This run uses the IHP SG13G2 PDK with a modified .lib file. The gates' delay, capacitance and power values were changed, so the results differ from those of the original IHP SG13G2. The other PDK files (.lef, .gds, wire RC) are unchanged.

### src/rtl/regbank_pkg.sv
// Shared defaults and clear-sequencer state encoding for the MIPS register bank.
package regbank_pkg;

  localparam int DEF_DATA_W = 32;
  localparam int DEF_ADDR_W = 5;

  typedef enum logic {
    ST_CLEAR = 1'b0,
    ST_RUN   = 1'b1
  } regbank_state_t;

endpackage

### src/rtl/regbank_clear_fsm.sv
// Post-reset clear sequencer: walks idx across every entry, one per cycle, with busy held high.
module regbank_clear_fsm
  import regbank_pkg::*;
#(
  parameter int ADDR_W = DEF_ADDR_W
) (
  input  logic              clk,
  input  logic              reset,
  output regbank_state_t    state,
  output logic [ADDR_W-1:0] idx,
  output logic              busy
);

  localparam logic [ADDR_W-1:0] LAST_IDX = ADDR_W'((1 << ADDR_W) - 1);

  // Leaving CLEAR is keyed on the last index, not on idx wrapping to zero.
  always_ff @(posedge clk) begin
    if (reset) begin
      state <= ST_CLEAR;
      idx   <= '0;
      busy  <= 1'b1;
    end else begin
      case (state)
        ST_CLEAR: begin
          idx <= idx + 1'b1;
          if (idx == LAST_IDX) begin
            state <= ST_RUN;
            busy  <= 1'b0;
          end
        end
        ST_RUN: begin
          busy <= 1'b0;
        end
      endcase
    end
  end

endmodule

### src/rtl/banco_registradores.sv
// 32-entry MIPS register bank: two combinational read ports, one synchronous write port.
// Define REGBANK_WRITE_BYPASS_EN for write-first reads; otherwise reads are read-first.
module banco_registradores
  import regbank_pkg::*;
#(
  parameter int DATA_W = DEF_DATA_W,
  parameter int ADDR_W = DEF_ADDR_W
) (
  input  logic              clk,
  input  logic              reset,
  input  logic              reg_write,
  input  logic [ADDR_W-1:0] read_reg1,
  input  logic [ADDR_W-1:0] read_reg2,
  input  logic [ADDR_W-1:0] write_reg,
  input  logic [DATA_W-1:0] write_data,
  output logic [DATA_W-1:0] read_data1,
  output logic [DATA_W-1:0] read_data2,
  output logic              busy
);

  localparam int NUM_REGS = 1 << ADDR_W;

`ifdef REGBANK_WRITE_BYPASS_EN
  localparam bit BYPASS = 1'b1;
`else
  localparam bit BYPASS = 1'b0;
`endif

  logic [DATA_W-1:0] mem [NUM_REGS];
  regbank_state_t    state;
  logic [ADDR_W-1:0] idx;
  logic              do_write;

  regbank_clear_fsm #(.ADDR_W(ADDR_W)) u_clear_fsm (
    .clk   (clk),
    .reset (reset),
    .state (state),
    .idx   (idx),
    .busy  (busy)
  );

  assign do_write = (state == ST_RUN) && reg_write && (write_reg != '0);

  // The reset edge itself writes nothing; CLEAR owns the array until it finishes.
  always_ff @(posedge clk) begin
    if (!reset) begin
      if (state == ST_CLEAR) begin
        mem[idx] <= '0;
      end else if (do_write) begin
        mem[write_reg] <= write_data;
      end
    end
  end

  always_comb begin
    read_data1 = '0;
    if (state == ST_RUN && read_reg1 != '0) begin
      if (BYPASS && do_write && write_reg == read_reg1) begin
        read_data1 = write_data;
      end else begin
        read_data1 = mem[read_reg1];
      end
    end
  end

  always_comb begin
    read_data2 = '0;
    if (state == ST_RUN && read_reg2 != '0) begin
      if (BYPASS && do_write && write_reg == read_reg2) begin
        read_data2 = write_data;
      end else begin
        read_data2 = mem[read_reg2];
      end
    end
  end

endmodule

### config.mk
export PLATFORM = ihp-sg13g2
export DESIGN_NAME = banco_registradores
export DESIGN_NICKNAME = d
export VERILOG_FILES = /design/src/rtl/regbank_pkg.sv /design/src/rtl/regbank_clear_fsm.sv /design/src/rtl/banco_registradores.sv
export SDC_FILE = /design/constraint.sdc
export NUM_CORES = 1
export LEC_CHECK = 0
export BUFFER_PORTS_ARGS = -buffer_cell sg13g2_buf_4
export CAP_MARGIN = 0
export CORE_MARGIN = 24
export CORE_UTILIZATION = 25
export CTS_CLUSTER_DIAMETER = 120
export DETAILED_ROUTE_END_ITERATION = 12
export GPL_TIMING_DRIVEN = 0
export LIB_FILES = /design/modified/sg13g2_stdcell_typ_1p20V_25C.lib
export SYNTH_ARGS = -nofsm -noshare
export SYNTH_HDL_FRONTEND = slang
export SYNTH_SLANG_ARGS = --single-unit
### constraint.sdc
create_clock -name clk -period 3.27 [get_ports clk]
set_clock_uncertainty 0.15 [all_clocks]
set_input_delay 0.327 -clock clk [delete_from_list [all_inputs] [get_ports clk]]
set_output_delay 0.327 -clock clk [all_outputs]
set_load 0.05 [all_outputs]
### ihp-sg13g2_excerpts/config.mk
# Excerpt of ihp-sg13g2/config.mk
# The design's config.mk overrides what is set with ?=.
export DONT_USE_CELLS += \
sg13g2_lgcp_1 \
sg13g2_sighold \
sg13g2_slgcp_1 \
sg13g2_dfrbp_2
export MIN_ROUTING_LAYER    ?= Metal2
export MAX_ROUTING_LAYER    ?= Metal5
### ihp-sg13g2_excerpts/tech.lef
# Excerpt of ihp-sg13g2/lef/sg13g2_tech.lef
LAYER Metal1
  TYPE ROUTING ;
  DIRECTION HORIZONTAL ;
  PITCH 0.42 ;
  WIDTH 0.16 ;
END Metal1
LAYER Metal2
  TYPE ROUTING ;
  DIRECTION VERTICAL ;
  PITCH 0.48 ;
  WIDTH 0.20 ;
END Metal2
LAYER Metal3
  TYPE ROUTING ;
  DIRECTION HORIZONTAL ;
  PITCH 0.42 ;
  WIDTH 0.20 ;
END Metal3
LAYER Metal4
  TYPE ROUTING ;
  DIRECTION VERTICAL ;
  PITCH 0.48 ;
  WIDTH 0.20 ;
END Metal4
LAYER Metal5
  TYPE ROUTING ;
  DIRECTION HORIZONTAL ;
  PITCH 0.42 ;
  WIDTH 0.20 ;
END Metal5
# Excerpt of ihp-sg13g2/lef/sg13g2_stdcell.lef
SITE CoreSite
  CLASS CORE ;
  SIZE 0.48 BY 3.78 ;
END CoreSite
### ihp-sg13g2_excerpts/setRC.tcl
# Excerpt of ihp-sg13g2/setRC.tcl
# Resistance in kohm and capacitance in pF, per um of wire. Final timing uses extracted values instead.
set_layer_rc -layer Metal2 -resistance 2.53519E-03 -capacitance 1.69121E-04
set_layer_rc -layer Metal3 -resistance 1.54329E-03 -capacitance 1.82832E-04
set_layer_rc -layer Metal4 -resistance 6.31424E-04 -capacitance 1.66454E-04
set_layer_rc -layer Metal5 -resistance 6.84051E-04 -capacitance 8.57431E-05
set_wire_rc -signal -resistance 2.07259E-03 -capacitance 1.73072E-04
set_wire_rc -clock -resistance 2.48603E-03 -capacitance 1.44812E-04
### ihp-sg13g2_excerpts/modified/cells.lib
/* modified .lib (not the original values) */
/* Excerpt of the modified library that the flow read. Cells: for some kinds of gate, the type with
   the most instances after synthesis of the first run. It also covers part of the worst setup path
   after layout of the first run. Delay tables are given for some arcs of that path, cut to the rows
   and columns near its slews and loads. Of an arc's conditions, only those that set its delay on
   the path are kept. Further tables are examples, with their first few index points only. Other
   cells, attributes and tables are omitted. */
/* /design/modified/sg13g2_stdcell_typ_1p20V_25C.lib (modified) */
library (sg13g2_stdcell_typ_1p20V_25C) {
  delay_model : table_lookup;
  capacitive_load_unit (1,pf);
  leakage_power_unit : "1pW";
  time_unit : "1ns";
  voltage_unit : "1V";
  nom_voltage : 1.2;
  power_lut_template (POWER_7x7ds1) {
    variable_1 : input_transition_time;
    variable_2 : total_output_net_capacitance;
  }
  lu_table_template (TIMING_DELAY_7x7ds1) {
    variable_1 : input_net_transition;
    variable_2 : total_output_net_capacitance;
  }
  power_lut_template (passive_POWER_7x1ds1) {
    variable_1 : input_transition_time;
  }
  cell (sg13g2_a21oi_1) {
    area : 9.072;
    pin (Y) {
      direction : "output";
      function : "!((A1*A2)+B1)";
      timing () {
        related_pin : "A1";
        timing_sense : negative_unate;
        timing_type : combinational;
        cell_fall (TIMING_DELAY_7x7ds1) {
          index_1 ("0.0186, 0.0966, 0.174");
          index_2 ("0.001, 0.0234, 0.039");
          values ( \
            "0.0351436, 0.119507, 0.17649", \
            "0.061083, 0.156895, 0.214393", \
            "0.077311, 0.18978, 0.250476" \
          );
        }
      }
    }
    pin (A1) {
      direction : "input";
      capacitance : 0.00289336;
      rise_capacitance : 0.00286648;
      fall_capacitance : 0.00292024;
    }
    pin (A2) {
      direction : "input";
      capacitance : 0.00292751;
      rise_capacitance : 0.00297199;
      fall_capacitance : 0.00288303;
    }
    pin (B1) {
      direction : "input";
      capacitance : 0.00276316;
      rise_capacitance : 0.00283085;
      fall_capacitance : 0.00269548;
    }
  }
  cell (sg13g2_a221oi_1) {
    area : 14.5152;
    cell_leakage_power : 64.721;
    pin (Y) {
      direction : "output";
      function : "!((A1*A2)+(B1*B2)+C1)";
      timing () {
        related_pin : "B1";
        timing_sense : negative_unate;
        timing_type : combinational;
        when : "(A1 * !A2 * B2 * !C1)";
        cell_rise (TIMING_DELAY_7x7ds1) {
          index_1 ("0.0966, 0.174");
          index_2 ("0.0234, 0.039, 0.0648");
          values ( \
            "0.290096, 0.413051, 0.615771", \
            "0.313206, 0.43647, 0.639503" \
          );
        }
      }
      timing () {
        related_pin : "C1";
        timing_sense : negative_unate;
        timing_type : combinational;
        when : "(!A1 * !A2 * B1 * !B2)";
        cell_fall (TIMING_DELAY_7x7ds1) {
          index_1 ("0.0966, 0.174");
          index_2 ("0.001, 0.0234");
          values ( \
            "0.0447191, 0.109685", \
            "0.0567759, 0.140929" \
          );
        }
      }
      internal_power () {
        related_pin : "C1";
        rise_power (POWER_7x7ds1) {
          index_1 ("0.0186, 0.0966, 0.174");
          index_2 ("0.001, 0.0234, 0.039");
          values ( \
            "0.00284555, 0.00308414, 0.00308493", \
            "0.00273615, 0.00290166, 0.00292807", \
            "0.00283892, 0.00290544, 0.00288263" \
          );
        }
      }
    }
    pin (A1) {
      direction : "input";
      capacitance : 0.00284789;
      rise_capacitance : 0.0028236;
      fall_capacitance : 0.00287218;
    }
    pin (A2) {
      direction : "input";
      capacitance : 0.00288237;
      rise_capacitance : 0.00292873;
      fall_capacitance : 0.00283602;
    }
    pin (B1) {
      direction : "input";
      capacitance : 0.00280755;
      rise_capacitance : 0.00279956;
      fall_capacitance : 0.00281554;
    }
    pin (B2) {
      direction : "input";
      capacitance : 0.00289977;
      rise_capacitance : 0.00296184;
      fall_capacitance : 0.0028377;
    }
    pin (C1) {
      direction : "input";
      capacitance : 0.00274166;
      rise_capacitance : 0.00281604;
      fall_capacitance : 0.00266729;
    }
  }
  cell (sg13g2_and2_1) {
    area : 9.072;
    cell_leakage_power : 70.1811;
    pin (X) {
      direction : "output";
      function : "(A*B)";
      timing () {
        related_pin : "A";
        timing_sense : positive_unate;
        timing_type : combinational;
        cell_rise (TIMING_DELAY_7x7ds1) {
          index_1 ("0.0186, 0.0966");
          index_2 ("0.001, 0.0234, 0.039");
          values ( \
            "0.0669605, 0.136433, 0.180573", \
            "0.0994721, 0.169927, 0.213991" \
          );
        }
      }
    }
    pin (A) {
      direction : "input";
      capacitance : 0.00216118;
      rise_capacitance : 0.00216271;
      fall_capacitance : 0.00215963;
    }
    pin (B) {
      direction : "input";
      capacitance : 0.0021557;
      rise_capacitance : 0.00220107;
      fall_capacitance : 0.00211033;
    }
  }
  cell (sg13g2_buf_2) {
    area : 9.072;
    cell_leakage_power : 123.451;
    pin (X) {
      direction : "output";
      function : "A";
      timing () {
        related_pin : "A";
        timing_sense : positive_unate;
        timing_type : combinational;
        cell_rise (TIMING_DELAY_7x7ds1) {
          index_1 ("0.0186, 0.0966");
          index_2 ("0.0468, 0.078, 0.1296");
          values ( \
            "0.11863, 0.159769, 0.227403", \
            "0.15484, 0.195934, 0.263521" \
          );
        }
      }
    }
    pin (A) {
      direction : "input";
      capacitance : 0.00306453;
      rise_capacitance : 0.00311571;
      fall_capacitance : 0.00301336;
    }
  }
  cell (sg13g2_buf_4) {
    area : 14.5152;
    pin (X) {
      direction : "output";
      function : "A";
      timing () {
        related_pin : "A";
        timing_sense : positive_unate;
        timing_type : combinational;
        cell_rise (TIMING_DELAY_7x7ds1) {
          index_1 ("0.0186, 0.0966, 0.174, 0.3294, 0.6408, 1.263");
          index_2 ("0.001, 0.0936, 0.156, 0.2592");
          values ( \
            "0.0666109, 0.137684, 0.179064, 0.246579", \
            "0.105808, 0.177993, 0.219158, 0.286817", \
            "0.133545, 0.208054, 0.249061, 0.316468", \
            "0.174855, 0.254408, 0.294377, 0.361819", \
            "0.235374, 0.323, 0.363945, 0.431016", \
            "0.322976, 0.425565, 0.467815, 0.533609" \
          );
        }
      }
    }
    pin (A) {
      direction : "input";
      capacitance : 0.00433152;
      rise_capacitance : 0.00451526;
      fall_capacitance : 0.00414778;
    }
  }
  cell (sg13g2_dfrbpq_1) {
    area : 48.9888;
    cell_leakage_power : 260.363;
    pin (Q) {
      direction : "output";
      function : "IQ";
      timing () {
        related_pin : "CLK";
        timing_sense : non_unate;
        timing_type : rising_edge;
        cell_rise (TIMING_DELAY_7x7ds1) {
          index_1 ("0.0186, 0.0966, 0.174");
          index_2 ("0.001, 0.0234, 0.039");
          values ( \
            "0.254789, 0.361136, 0.431741", \
            "0.316029, 0.423314, 0.494108", \
            "0.35787, 0.464957, 0.535734" \
          );
        }
      }
    }
    pin (CLK) {
      direction : "input";
      capacitance : 0.0026035;
      rise_capacitance : 0.00279119;
      fall_capacitance : 0.00238453;
      internal_power () {
        rise_power (passive_POWER_7x1ds1) {
          index_1 ("0.0186, 0.0966");
          values ( \
            "0.0118201, 0.0114067" \
          );
        }
      }
    }
    pin (D) {
      direction : "input";
      capacitance : 0.00133444;
      rise_capacitance : 0.00132496;
      fall_capacitance : 0.00134394;
    }
    pin (RESET_B) {
      direction : "input";
      capacitance : 0.00478146;
      rise_capacitance : 0.00479079;
      fall_capacitance : 0.00477368;
    }
    ff (IQ,IQN) {
      clear : "RESET_B'";
      clocked_on : "CLK";
      next_state : "D";
    }
  }
  cell (sg13g2_inv_1) {
    area : 5.4432;
    cell_leakage_power : 49.1425;
    pin (Y) {
      direction : "output";
      function : "!(A)";
      timing () {
        related_pin : "A";
        timing_sense : negative_unate;
        timing_type : combinational;
        cell_rise (TIMING_DELAY_7x7ds1) {
          index_1 ("0.0186, 0.0966, 0.174");
          index_2 ("0.001, 0.0234, 0.039");
          values ( \
            "0.0285849, 0.118007, 0.17811", \
            "0.0553684, 0.177057, 0.239555", \
            "0.0687484, 0.223832, 0.293619" \
          );
        }
      }
    }
    pin (A) {
      direction : "input";
      capacitance : 0.00338359;
      rise_capacitance : 0.00344466;
      fall_capacitance : 0.00332254;
    }
  }
  cell (sg13g2_mux2_1) {
    area : 18.144;
    cell_leakage_power : 155.194;
    pin (X) {
      direction : "output";
      function : "(!S*A0)+(S*A1)";
      timing () {
        related_pin : "A0";
        timing_sense : positive_unate;
        timing_type : combinational;
        cell_rise (TIMING_DELAY_7x7ds1) {
          index_1 ("0.0186, 0.0966");
          index_2 ("0.001, 0.0234, 0.039");
          values ( \
            "0.0707639, 0.134018, 0.173778", \
            "0.102573, 0.166126, 0.205972" \
          );
        }
      }
      internal_power () {
        related_pin : "S";
        rise_power (POWER_7x7ds1) {
          index_1 ("0.0186, 0.0966");
          index_2 ("0.001, 0.0234");
          values ( \
            "0.00825986, 0.00860621", \
            "0.00817674, 0.00850552" \
          );
        }
      }
    }
    pin (A0) {
      direction : "input";
      capacitance : 0.00228005;
      rise_capacitance : 0.00231487;
      fall_capacitance : 0.00224523;
    }
    pin (A1) {
      direction : "input";
      capacitance : 0.00236538;
      rise_capacitance : 0.00240006;
      fall_capacitance : 0.0023307;
    }
    pin (S) {
      direction : "input";
      capacitance : 0.00414125;
      rise_capacitance : 0.0041792;
      fall_capacitance : 0.0041033;
    }
  }
  cell (sg13g2_nand2_1) {
    area : 7.2576;
    cell_leakage_power : 51.9972;
    pin (Y) {
      direction : "output";
      function : "!(A*B)";
      timing () {
        related_pin : "A";
        timing_sense : negative_unate;
        timing_type : combinational;
        cell_rise (TIMING_DELAY_7x7ds1) {
          index_1 ("0.0186, 0.0966");
          index_2 ("0.001, 0.0234");
          values ( \
            "0.0263529, 0.100758", \
            "0.0506985, 0.150235" \
          );
        }
      }
    }
    pin (A) {
      direction : "input";
      capacitance : 0.00236646;
      rise_capacitance : 0.00240066;
      fall_capacitance : 0.00233226;
    }
    pin (B) {
      direction : "input";
      capacitance : 0.00244206;
      rise_capacitance : 0.00253874;
      fall_capacitance : 0.00234536;
    }
  }
  cell (sg13g2_nor2b_1) {
    area : 9.072;
    cell_leakage_power : 57.3135;
    pin (Y) {
      direction : "output";
      function : "!(A+!B_N)";
      timing () {
        related_pin : "A";
        timing_sense : negative_unate;
        timing_type : combinational;
        cell_rise (TIMING_DELAY_7x7ds1) {
          index_1 ("0.0186, 0.0966");
          index_2 ("0.001, 0.0234");
          values ( \
            "0.0370881, 0.176492", \
            "0.0611668, 0.213528" \
          );
        }
      }
    }
    pin (A) {
      direction : "input";
      capacitance : 0.00277731;
      rise_capacitance : 0.00284751;
      fall_capacitance : 0.0027071;
    }
    pin (B_N) {
      direction : "input";
      capacitance : 0.00215263;
      rise_capacitance : 0.00218132;
      fall_capacitance : 0.00212395;
    }
  }
  cell (sg13g2_o21ai_1) {
    area : 9.072;
    cell_leakage_power : 59.5208;
    pin (Y) {
      direction : "output";
      function : "!((A1+A2)*B1)";
      timing () {
        related_pin : "A2";
        timing_sense : negative_unate;
        timing_type : combinational;
        cell_rise (TIMING_DELAY_7x7ds1) {
          index_1 ("0.0186, 0.0966");
          index_2 ("0.001, 0.0234");
          values ( \
            "0.064917, 0.240164", \
            "0.0975661, 0.279711" \
          );
        }
      }
    }
    pin (A1) {
      direction : "input";
      capacitance : 0.00313554;
      rise_capacitance : 0.00322169;
      fall_capacitance : 0.0030494;
    }
    pin (A2) {
      direction : "input";
      capacitance : 0.00310676;
      rise_capacitance : 0.00328061;
      fall_capacitance : 0.0029329;
    }
    pin (B1) {
      direction : "input";
      capacitance : 0.00298496;
      rise_capacitance : 0.00306865;
      fall_capacitance : 0.00290127;
    }
  }
  cell (sg13g2_or2_1) {
    area : 9.072;
    cell_leakage_power : 44.809;
    pin (X) {
      direction : "output";
      function : "(A+B)";
      timing () {
        related_pin : "A";
        timing_sense : positive_unate;
        timing_type : combinational;
        cell_rise (TIMING_DELAY_7x7ds1) {
          index_1 ("0.0186, 0.0966");
          index_2 ("0.001, 0.0234, 0.039");
          values ( \
            "0.0636944, 0.138245, 0.187325", \
            "0.105689, 0.180832, 0.229971" \
          );
        }
      }
    }
    pin (A) {
      direction : "input";
      capacitance : 0.00222187;
      rise_capacitance : 0.00221337;
      fall_capacitance : 0.00223037;
    }
    pin (B) {
      direction : "input";
      capacitance : 0.00206741;
      rise_capacitance : 0.00211406;
      fall_capacitance : 0.00202074;
    }
  }
  cell (sg13g2_tiehi) {
    area : 7.2576;
    cell_leakage_power : 42.3883;
    pin (L_HI) {
      direction : "output";
      function : "1";
    }
  }
  cell (sg13g2_xor2_1) {
    area : 14.5152;
    cell_leakage_power : 83.1677;
    pin (X) {
      direction : "output";
      function : "(A^B)";
      timing () {
        related_pin : "A";
        timing_sense : non_unate;
        timing_type : combinational;
        cell_rise (TIMING_DELAY_7x7ds1) {
          index_1 ("0.0186, 0.0966");
          index_2 ("0.001, 0.0234, 0.039");
          values ( \
            "0.0581389, 0.18876, 0.278223", \
            "0.0864662, 0.221529, 0.311283" \
          );
        }
      }
    }
    pin (A) {
      direction : "input";
      capacitance : 0.00459622;
      rise_capacitance : 0.00465092;
      fall_capacitance : 0.0045415;
    }
    pin (B) {
      direction : "input";
      capacitance : 0.00410849;
      rise_capacitance : 0.00417342;
      fall_capacitance : 0.00404356;
    }
  }
}
The following results are with the modified .lib, not the original.
; ---- Cells and area after synthesis of the first run, for the excerpt's cell types
[synth_cells_by_type]
columns = lib_cell, count, area_um2
row1 = mux2_1, 1180, 21409.9
row2 = dfrbpq_1, 1031, 50507.5
row3 = buf_2, 186, 1687.4
row4 = a221oi_1, 160, 2322.4
row5 = a21oi_1, 159, 1442.4
row6 = nor2b_1, 113, 1025.1
row7 = buf_4, 112, 1625.7
row8 = o21ai_1, 105, 952.6
row9 = and2_1, 75, 680.4
row10 = nand2_1, 36, 261.3
row11 = or2_1, 7, 63.5
row12 = inv_1, 7, 38.1
row13 = xor2_1, 3, 43.5
row14 = tiehi, 1, 7.3
row15 = other types (23), 833, 20671.0
row16 = all cells, 4008, 102738.2

; ---- Cell delays on the worst setup path of the routed design of the first run
; Loads are pin plus wire capacitance. Wire resistance can move a delay away from a plain table lookup.
[layout_launch]
path_kind = input to output
port_arrival_ns = 0.3270
[layout_path_arcs]
columns = lib_cell, pins, edges, wire_delay_in_ns, input_slew_ns, fanout, output_load_pF, cell_delay_ns
row1 = buf_4, A to X, rise to rise, 0.0006, 0.0012, 2, 0.0401, 0.0871
row2 = buf_2, A to X, rise to rise, 0.0008, 0.0509, 8, 0.0668, 0.1574
row3 = buf_4, A to X, rise to rise, 0.0052, 0.1342, 3, 0.0458, 0.1538
row4 = buf_2, A to X, rise to rise, 0.0005, 0.0598, 8, 0.0759, 0.1734
row5 = buf_4, A to X, rise to rise, 0.0038, 0.1514, 3, 0.0586, 0.1702
row6 = buf_4, A to X, rise to rise, 0.0003, 0.0716, 8, 0.1091, 0.1728
row7 = buf_4, A to X, rise to rise, 0.0007, 0.1130, 3, 0.0724, 0.1670
row8 = buf_4, A to X, rise to rise, 0.0009, 0.0829, 8, 0.1697, 0.2174
row9 = a21oi_1, A1 to Y, rise to fall, 0.0008, 0.1697, 1, 0.0065, 0.1038
row10 = o21ai_1, A2 to Y, fall to rise, 0.0001, 0.0713, 1, 0.0075, 0.1390
row11 = a221oi_1, C1 to Y, rise to fall, 0.0001, 0.1368, 1, 0.0230, 0.1244
row12 = a221oi_1, B1 to Y, fall to rise, 0.0006, 0.1596, 1, 0.0505, 0.5215
row13 = buf_4, A to X, rise to rise, 0.0032, 0.6005, 1, 0.0572, 0.2789
[layout_capture]
arrival_ns = 2.8132
required_ns = 2.7930
path_slack_ns = -0.0202

The following results are with the modified .lib, not the original.
==> results.py, run 1 <==
metrics = {
    "status": {
        "status": "finished with violations",
        "violations": "max-fanout violations, negative setup slack",
    },
    "timing": {
        "drv_fanout": 1,
        "period_share": 1.01,
        "slew_viol_final": 0,
        "hold-worst-slack_ps": 138,
        "finalHoldViolCount": 0,
        "rsz0062_at_grt": "false",
        "clock.fmax_mhz": 304,
        "setup-violations-final": 2,
        "layout_min_cycle_time_ps": 3290,
        "max_slew_margin": 0.742,
        "finalWorstSetupSlack_ps": -20.2,
        "worstMarginPinSlew_ps": 647,
    },
    "run": {
        "cap_violations": 0,
    },
    "global_route": {
        "grt_pass1_wl_um": 532000,
        "overflow": 0,
        "grt_max_degree": 17,
        "antenna_found_initial": 5,
        "grt_pass1_vias": 43000,
        "gr-usage-all-layers": 0.111,
    },
    "synthesis": {
        "syn_inst": 4008,
        "ys_warn_count": 1,
        "ys_ff_latch": 1031,
        "syn_area_um2": 103000,
        "avgSynthCellArea_um2": 25.6,
        "synth_cell_types": 37,
        "seq_area_frac_synth": 0.492,
    },
    "route": {
        "ant_nets": 0,
        "drc": 0,
        "vias_per_cell": 7.88,
        "first_iter_violations": 5317,
        "route.vias.total": 45200,
        "wire_per_inst_um": 73.8,
        "first_pass_iters": 6,
        "drt_wl_total_um": 423000,
    },
    "worst_setup_path": {
        "start_kind": "primary input",
        "cp.required_ps": 2790,
        "critical-path-max-stage-delay_ps": 520,
        "path_class": "in -> out",
        "path_cells": "buf_4 > buf_2 > buf_4 > buf_2 > buf_4 > buf_4 > buf_4 > buf_4 > a21oi_1 > o21ai_1 > a221oi_1 > a221oi_1 > buf_4",
        "slowest_stage": "a221oi_1",
        "path_max_fanout": 8,
        "critPathArrivalTime_ps": 2810,
        "endpoint_kind": "primary output",
        "crit_top_cell": "buf_4",
    },
    "clock_tree": {
        "cts_tree": "built",
        "cts_made_buffers": 178,
        "cts.clk_slew.worst_paths_ps": 20,
        "clk-insertion-delay-late_ps": 400,
        "cts_setup_buffers": 0,
        "htree_num_levels": 5,
        "clockBufferDepth": 4,
        "cts_sinks": 1031,
        "clock-root-buffer": "buf_16",
    },
    "floorplanning": {
        "rows": 168,
        "io_pins": 115,
        "die_x_um": 689,
        "taps": 0,
        "fp.dieH_um": 689,
        "start_util": 0.252,
        "core_um2": 407000,
        "die_area_um2": 475000,
    },
    "finish": {
        "fin_area_um2": 124000,
        "nFillCells": 25700,
        "layout.nets": 5782,
        "multiInputGateArea_um2": 45300,
        "regArea_um2": 50500,
        "drive_above_1_share": 0.156,
        "syn2layout_area_growth_pct": 20.7,
    },
    "power": {
        "leakagePower_nw": 13300,
        "irDropWorstVdd_uv": 6130,
        "power.density_nw_per_um2": 248,
    },
    "place": {
        "place_area_um2": 115000,
        "place.gp.congestion": 0.566,
        "portBuffers": 105,
        "dp_slack_ps": -1420,
        "dp_hpwl_um": 339000,
    },
    "min_path": {
        "hp-class": "in -> reg",
    },
}
==> layout make-up <==
class	count	share of cell area
Tie cell	1031	0.0603
Multi-Input combinational cell	2447	0.365
Sequential cell	1031	0.407
Antenna cell	1	0.0000439
Timing Repair Buffer	515	0.0441
Buffer	521	0.0571
Clock buffer	180	0.0655
Inverter	7	0.000307
==> sequential cells by signal (all words and copies together) (netlist names) <==
register / cells
u_clear_fsm.idx: 5
mem: 1024
u_clear_fsm.state: 1
u_clear_fsm.busy: 1
==> critical path, delay by kind of cell <==
kind	cells	cell delay, ps
AO/OA/AOI/OAI	4	880
buffers and inverters	9	1580
==> cells in the final DEF, fill, tap and decap left out, types with 7 or more instances in the layout <==
cell type / n
mux2_1: 1180
dfrbpq_1: 1031
tiehi: 1031
mux4_1: 386
buf_1: 340
buf_4: 304
buf_2: 266
buf_16: 192
a221oi_1: 160
a21oi_1: 159
buf_8: 113
nor2b_1: 112
a22oi_1: 107
o21ai_1: 105
and2_1: 74
nand2_1: 36
nor2_1: 30
a21o_1: 26
nand2b_1: 14
nor3_2: 9
nor3_1: 8
nand3_1: 8
inv_1: 7
or2_1: 7
==> what timing repair did <==
action | CTS | global route
hold endpoints to repair | 2 | 0
pin swaps | 28 | 22
hold buffers | 1 | 0
endpoints found under the setup margin | 63 | 33
cloned | 0 | 0
resized for setup | 258 | 69
==> path summary, 6_finish.rpt <==
path                            slack (ps)  cells past startpoint               endpoint                         start
worst max-delay path                   -20                     13          read_data2[0]                  read_reg2[0]
worst min-delay path                   140                      4  mem[31][18]$_DFFE_PP_                write_data[18]
worst max register to register         290                     15   mem[13][0]$_DFFE_PP_  u_clear_fsm.state$_SDFF_PP0_
worst min register to register         280                      1   mem[0][29]$_DFFE_PP_          mem[0][29]$_DFFE_PP_
==> through the flow <==
step                      setup TNS, ps  cells   util  power (mW)
after floorplan                       0   5038      -        19.4
after global placement            -4310   5143  0.275        20.2
after detailed placement         -55700   5552  0.282        20.3
after CTS                             0   5732  0.304        30.5
after global routing                  0   5732  0.305        31.1
final                             -28.0   5733  0.305        30.8
==> kinds of logic (layout without fill, tap and decap cells) <==
logic type             after synthesis  in the layout  synth area share
flip-flops                        1031           1031             0.492
XOR/XNOR                             4              4          0.000565
buffers and inverters              529           1223            0.0674
other                                1           1032         0.0000706
AO/OA/AOI/OAI                      558            558            0.0606
AND/OR/NAND/NOR                    319            319            0.0283
multiplexers                      1566           1566             0.352
==> cells in the mapped netlist, drive strengths merged <==
library cell  number  area, um^2
a22oi            107        1160
a221oi           160        2320
mux2            1180       21400
nand2b            15         142
a21o              26         330
and2              75         680
mux4             386       14700
nand4              2        21.8
and3               5        63.5
o21ai            105         953
nor2              35         272
tiehi              1        7.26
or2                7        63.5
or3                2        25.4
a21oi            160        1460
xnor2              1        14.5
nor3              17         220
xor2               3        43.5
nand2             36         261
dfrbpq          1031       50500
nand3              8        72.6
nor2b            114        1040
inv                7        38.1
buf              522        6880
nor4               2        32.7
nand3b             1        12.7
==> power by group <==
part / internal, mW / switching, mW / total, mW
registers: 18.3 / 0.0102 / 18.3
logic: 0.716 / 1.28 / 2.00
clock network: 5.99 / 4.44 / 10.4
total: 25.0 / 5.73 / 30.8
==> metal layers <==
layer,vias to the layer above,GRT usage,wire length (um)
Metal5,-,0.0104,13400
Metal4,484,0.0341,55800
Metal3,3461,0.182,189000
Metal2,22300,0.223,165000
Metal1,18900,-,-
No activity file was read; power rests on OpenSTA's default activity.
==> inputs of run 2 (changes only) <==
--- a/config.mk
+++ b/config.mk
@@ -8,7 +8,7 @@
 export BUFFER_PORTS_ARGS = -buffer_cell sg13g2_buf_4
 export CAP_MARGIN = 0
 export CORE_MARGIN = 24
-export CORE_UTILIZATION = 25
+export CORE_UTILIZATION = 30
 export CTS_CLUSTER_DIAMETER = 120
 export DETAILED_ROUTE_END_ITERATION = 12
 export GPL_TIMING_DRIVEN = 0
The following results are with the modified .lib, not the original.
==> results.py, run 2 (synthesized netlist as in run 1, its figures left out) <==
metrics = {
    "timing": {
        "layout_min_cycle_time_ps": 3290,
        "rsz0062_at_grt": "false",
        "max_slew_margin": 0.646,
        "drv_fanout": 1,
        "period_share": 1.01,
        "hold-worst-slack_ps": 117,
        "setup_tns_ps": -37.0,
        "setup-violations-final": 2,
        "slew_viol_final": 0,
        "clock.fmax_mhz": 304,
        "worstMarginPinSlew_ps": 888,
        "finalHoldViolCount": 0,
        "finalWorstSetupSlack_ps": -24.5,
    },
    "status": {
        "status": "finished with violations",
        "violations": "max-fanout violations, negative setup slack",
    },
    "route": {
        "wire_per_inst_um": 71.5,
        "metal2_length_um": 163000,
        "ant_nets": 0,
        "drc": 0,
        "wl_metal3_um": 181000,
        "first_iter_violations": 5471,
        "wl_metal4_um": 53300,
        "dr.max_layer_used": "Metal5",
        "first_pass_iters": 5,
        "drt_wl_total_um": 410000,
        "vias_per_cell": 7.86,
        "route.vias.total": 45100,
    },
    "finish": {
        "largest_register": "mem",
        "fin_util": 0.364,
        "largest_reg_flops": 1024,
        "layout.nets": 5784,
        "final_cell_mix": "mux2_1, dfrbpq_1, tiehi",
        "syn2layout_area_growth_pct": 20.6,
        "final_common_cell": "mux2_1",
        "num_antenna_cells": 0,
        "largestRegisters": "mem (1024), u_clear_fsm.idx (5)",
        "drive_above_1_share": 0.150,
    },
    "global_route": {
        "grt_pass1_vias": 42500,
        "grt_pass1_wl_um": 515000,
        "overflow": 0,
        "gr-usage-all-layers": 0.128,
        "antenna_found_initial": 6,
        "grt_max_degree": 17,
    },
    "clock_tree": {
        "cts.clk_slew.worst_paths_ps": 20,
        "htree_num_levels": 5,
        "cts_sinks": 1031,
        "clock-root-buffer": "buf_16",
        "cts_setup_buffers": 0,
        "clk-insertion-delay-late_ps": 400,
        "cts_made_buffers": 179,
        "clockBufferDepth": 4,
        "cts_tree": "built",
    },
    "power": {
        "p_sw_mw": 5.71,
        "irDropWorstVdd_uv": 6850,
        "pwr-share-seq": 0.595,
        "p_int_mw": 25.1,
        "p_comb_frac": 0.063,
        "clockPowerShare": 0.342,
        "leakagePower_nw": 10300,
        "power.density_nw_per_um2": 249,
        "total_power_mw": 30.8,
        "p_sw_frac": 0.185,
    },
    "floorplanning": {
        "fp.dieH_um": 633,
        "taps": 0,
        "die_area_um2": 401000,
        "start_util": 0.302,
        "io_pins": 115,
        "core_um2": 341000,
        "rows": 154,
        "die_x_um": 633,
    },
    "worst_setup_path": {
        "start_kind": "primary input",
        "slowest_stage": "a221oi_1",
        "path_cells": "buf_2 > buf_4 > buf_4 > nor3_1 > buf_2 > buf_2 > buf_2 > buf_2 > buf_2 > a221oi_1 > a221oi_1 > buf_4",
        "cp.required_ps": 2790,
        "endpoint_kind": "primary output",
        "critPathArrivalTime_ps": 2820,
        "path_max_fanout": 8,
        "critical-path-max-stage-delay_ps": 420,
        "crit_family": "buffers and inverters",
        "cp.depth": 12,
        "path_class": "in -> out",
        "crit_top_cell": "buf_2",
        "path_buf_inv": 9,
        "r2r_cells": 15,
        "ff2ff_setup_slack_ps": 390,
    },
    "place": {
        "dp_hpwl_um": 328000,
        "place.gp.congestion": 0.561,
        "dp_slack_ps": -1520,
        "portBuffers": 105,
    },
    "min_path": {
        "hp-class": "in -> reg",
        "whs_path_depth": 4,
    },
    "run": {
        "cap_violations": 0,
    },
}
run 2: final cells by class:
class | count | area [um^2]
repair buffers | 515 | 5260
tie cells | 1031 | 7480
fillers | 20400 | 217000
flip-flops and latches | 1031 | 50500
plain buffers | 522 | 7010
inverters | 7 | 38.1
multi-input cells | 2447 | 45300
clock inverters | 1 | 10.9
clock buffers | 183 | 8230
run 2: power by group through the flow:
stage	clock network, mW	registers (mW)	logic, mW
2_1_floorplan	0	18.5	0.963
3_5_place_dp	0	18.5	1.83
6_report	10.5	18.3	1.95
4_1_cts	10.3	18.3	1.85
5_1_grt	10.8	18.3	1.95
3_3_place_gp	0	18.5	1.66
run 2: worst min-delay path, cell delays in order:
cell    delay (ps)
buf_4           50
and2_1          60
buf_2           80
mux2_1         100
run 2: final timing paths:
check                                    start                    to
setup / recovery                  read_reg1[2]        read_data1[14]
hold / removal                   write_data[4]  mem[31][4]$_DFFE_PP_
setup reg to reg  u_clear_fsm.state$_SDFF_PP0_   mem[4][2]$_DFFE_PP_
hold reg to reg            mem[0][5]$_DFFE_PP_   mem[0][5]$_DFFE_PP_
run 2: metal layers:
metal	GRT usage	vias up
Metal1	-	18900
Metal2	0.264	22300
Metal3	0.206	3449
Metal4	0.0352	383
Metal5	0.0127	-
run 2: timing repair:
item / in CTS / in global routing
pin swaps: 34 / 23
hold endpoints to repair: 2 / 0
setup endpoints to repair: 64 / 37
hold buffers: 1 / 0
gates resized for setup: 205 / 45
run 2: per-stage QoR:
stage | std cells | cell area [um^2]
after detailed placement | 5552 | 115000
after CTS | 5737 | 124000
after floorplan | 5038 | 110000
after global routing | 5737 | 124000
after global placement | 5143 | 112000
final | 5737 | 124000
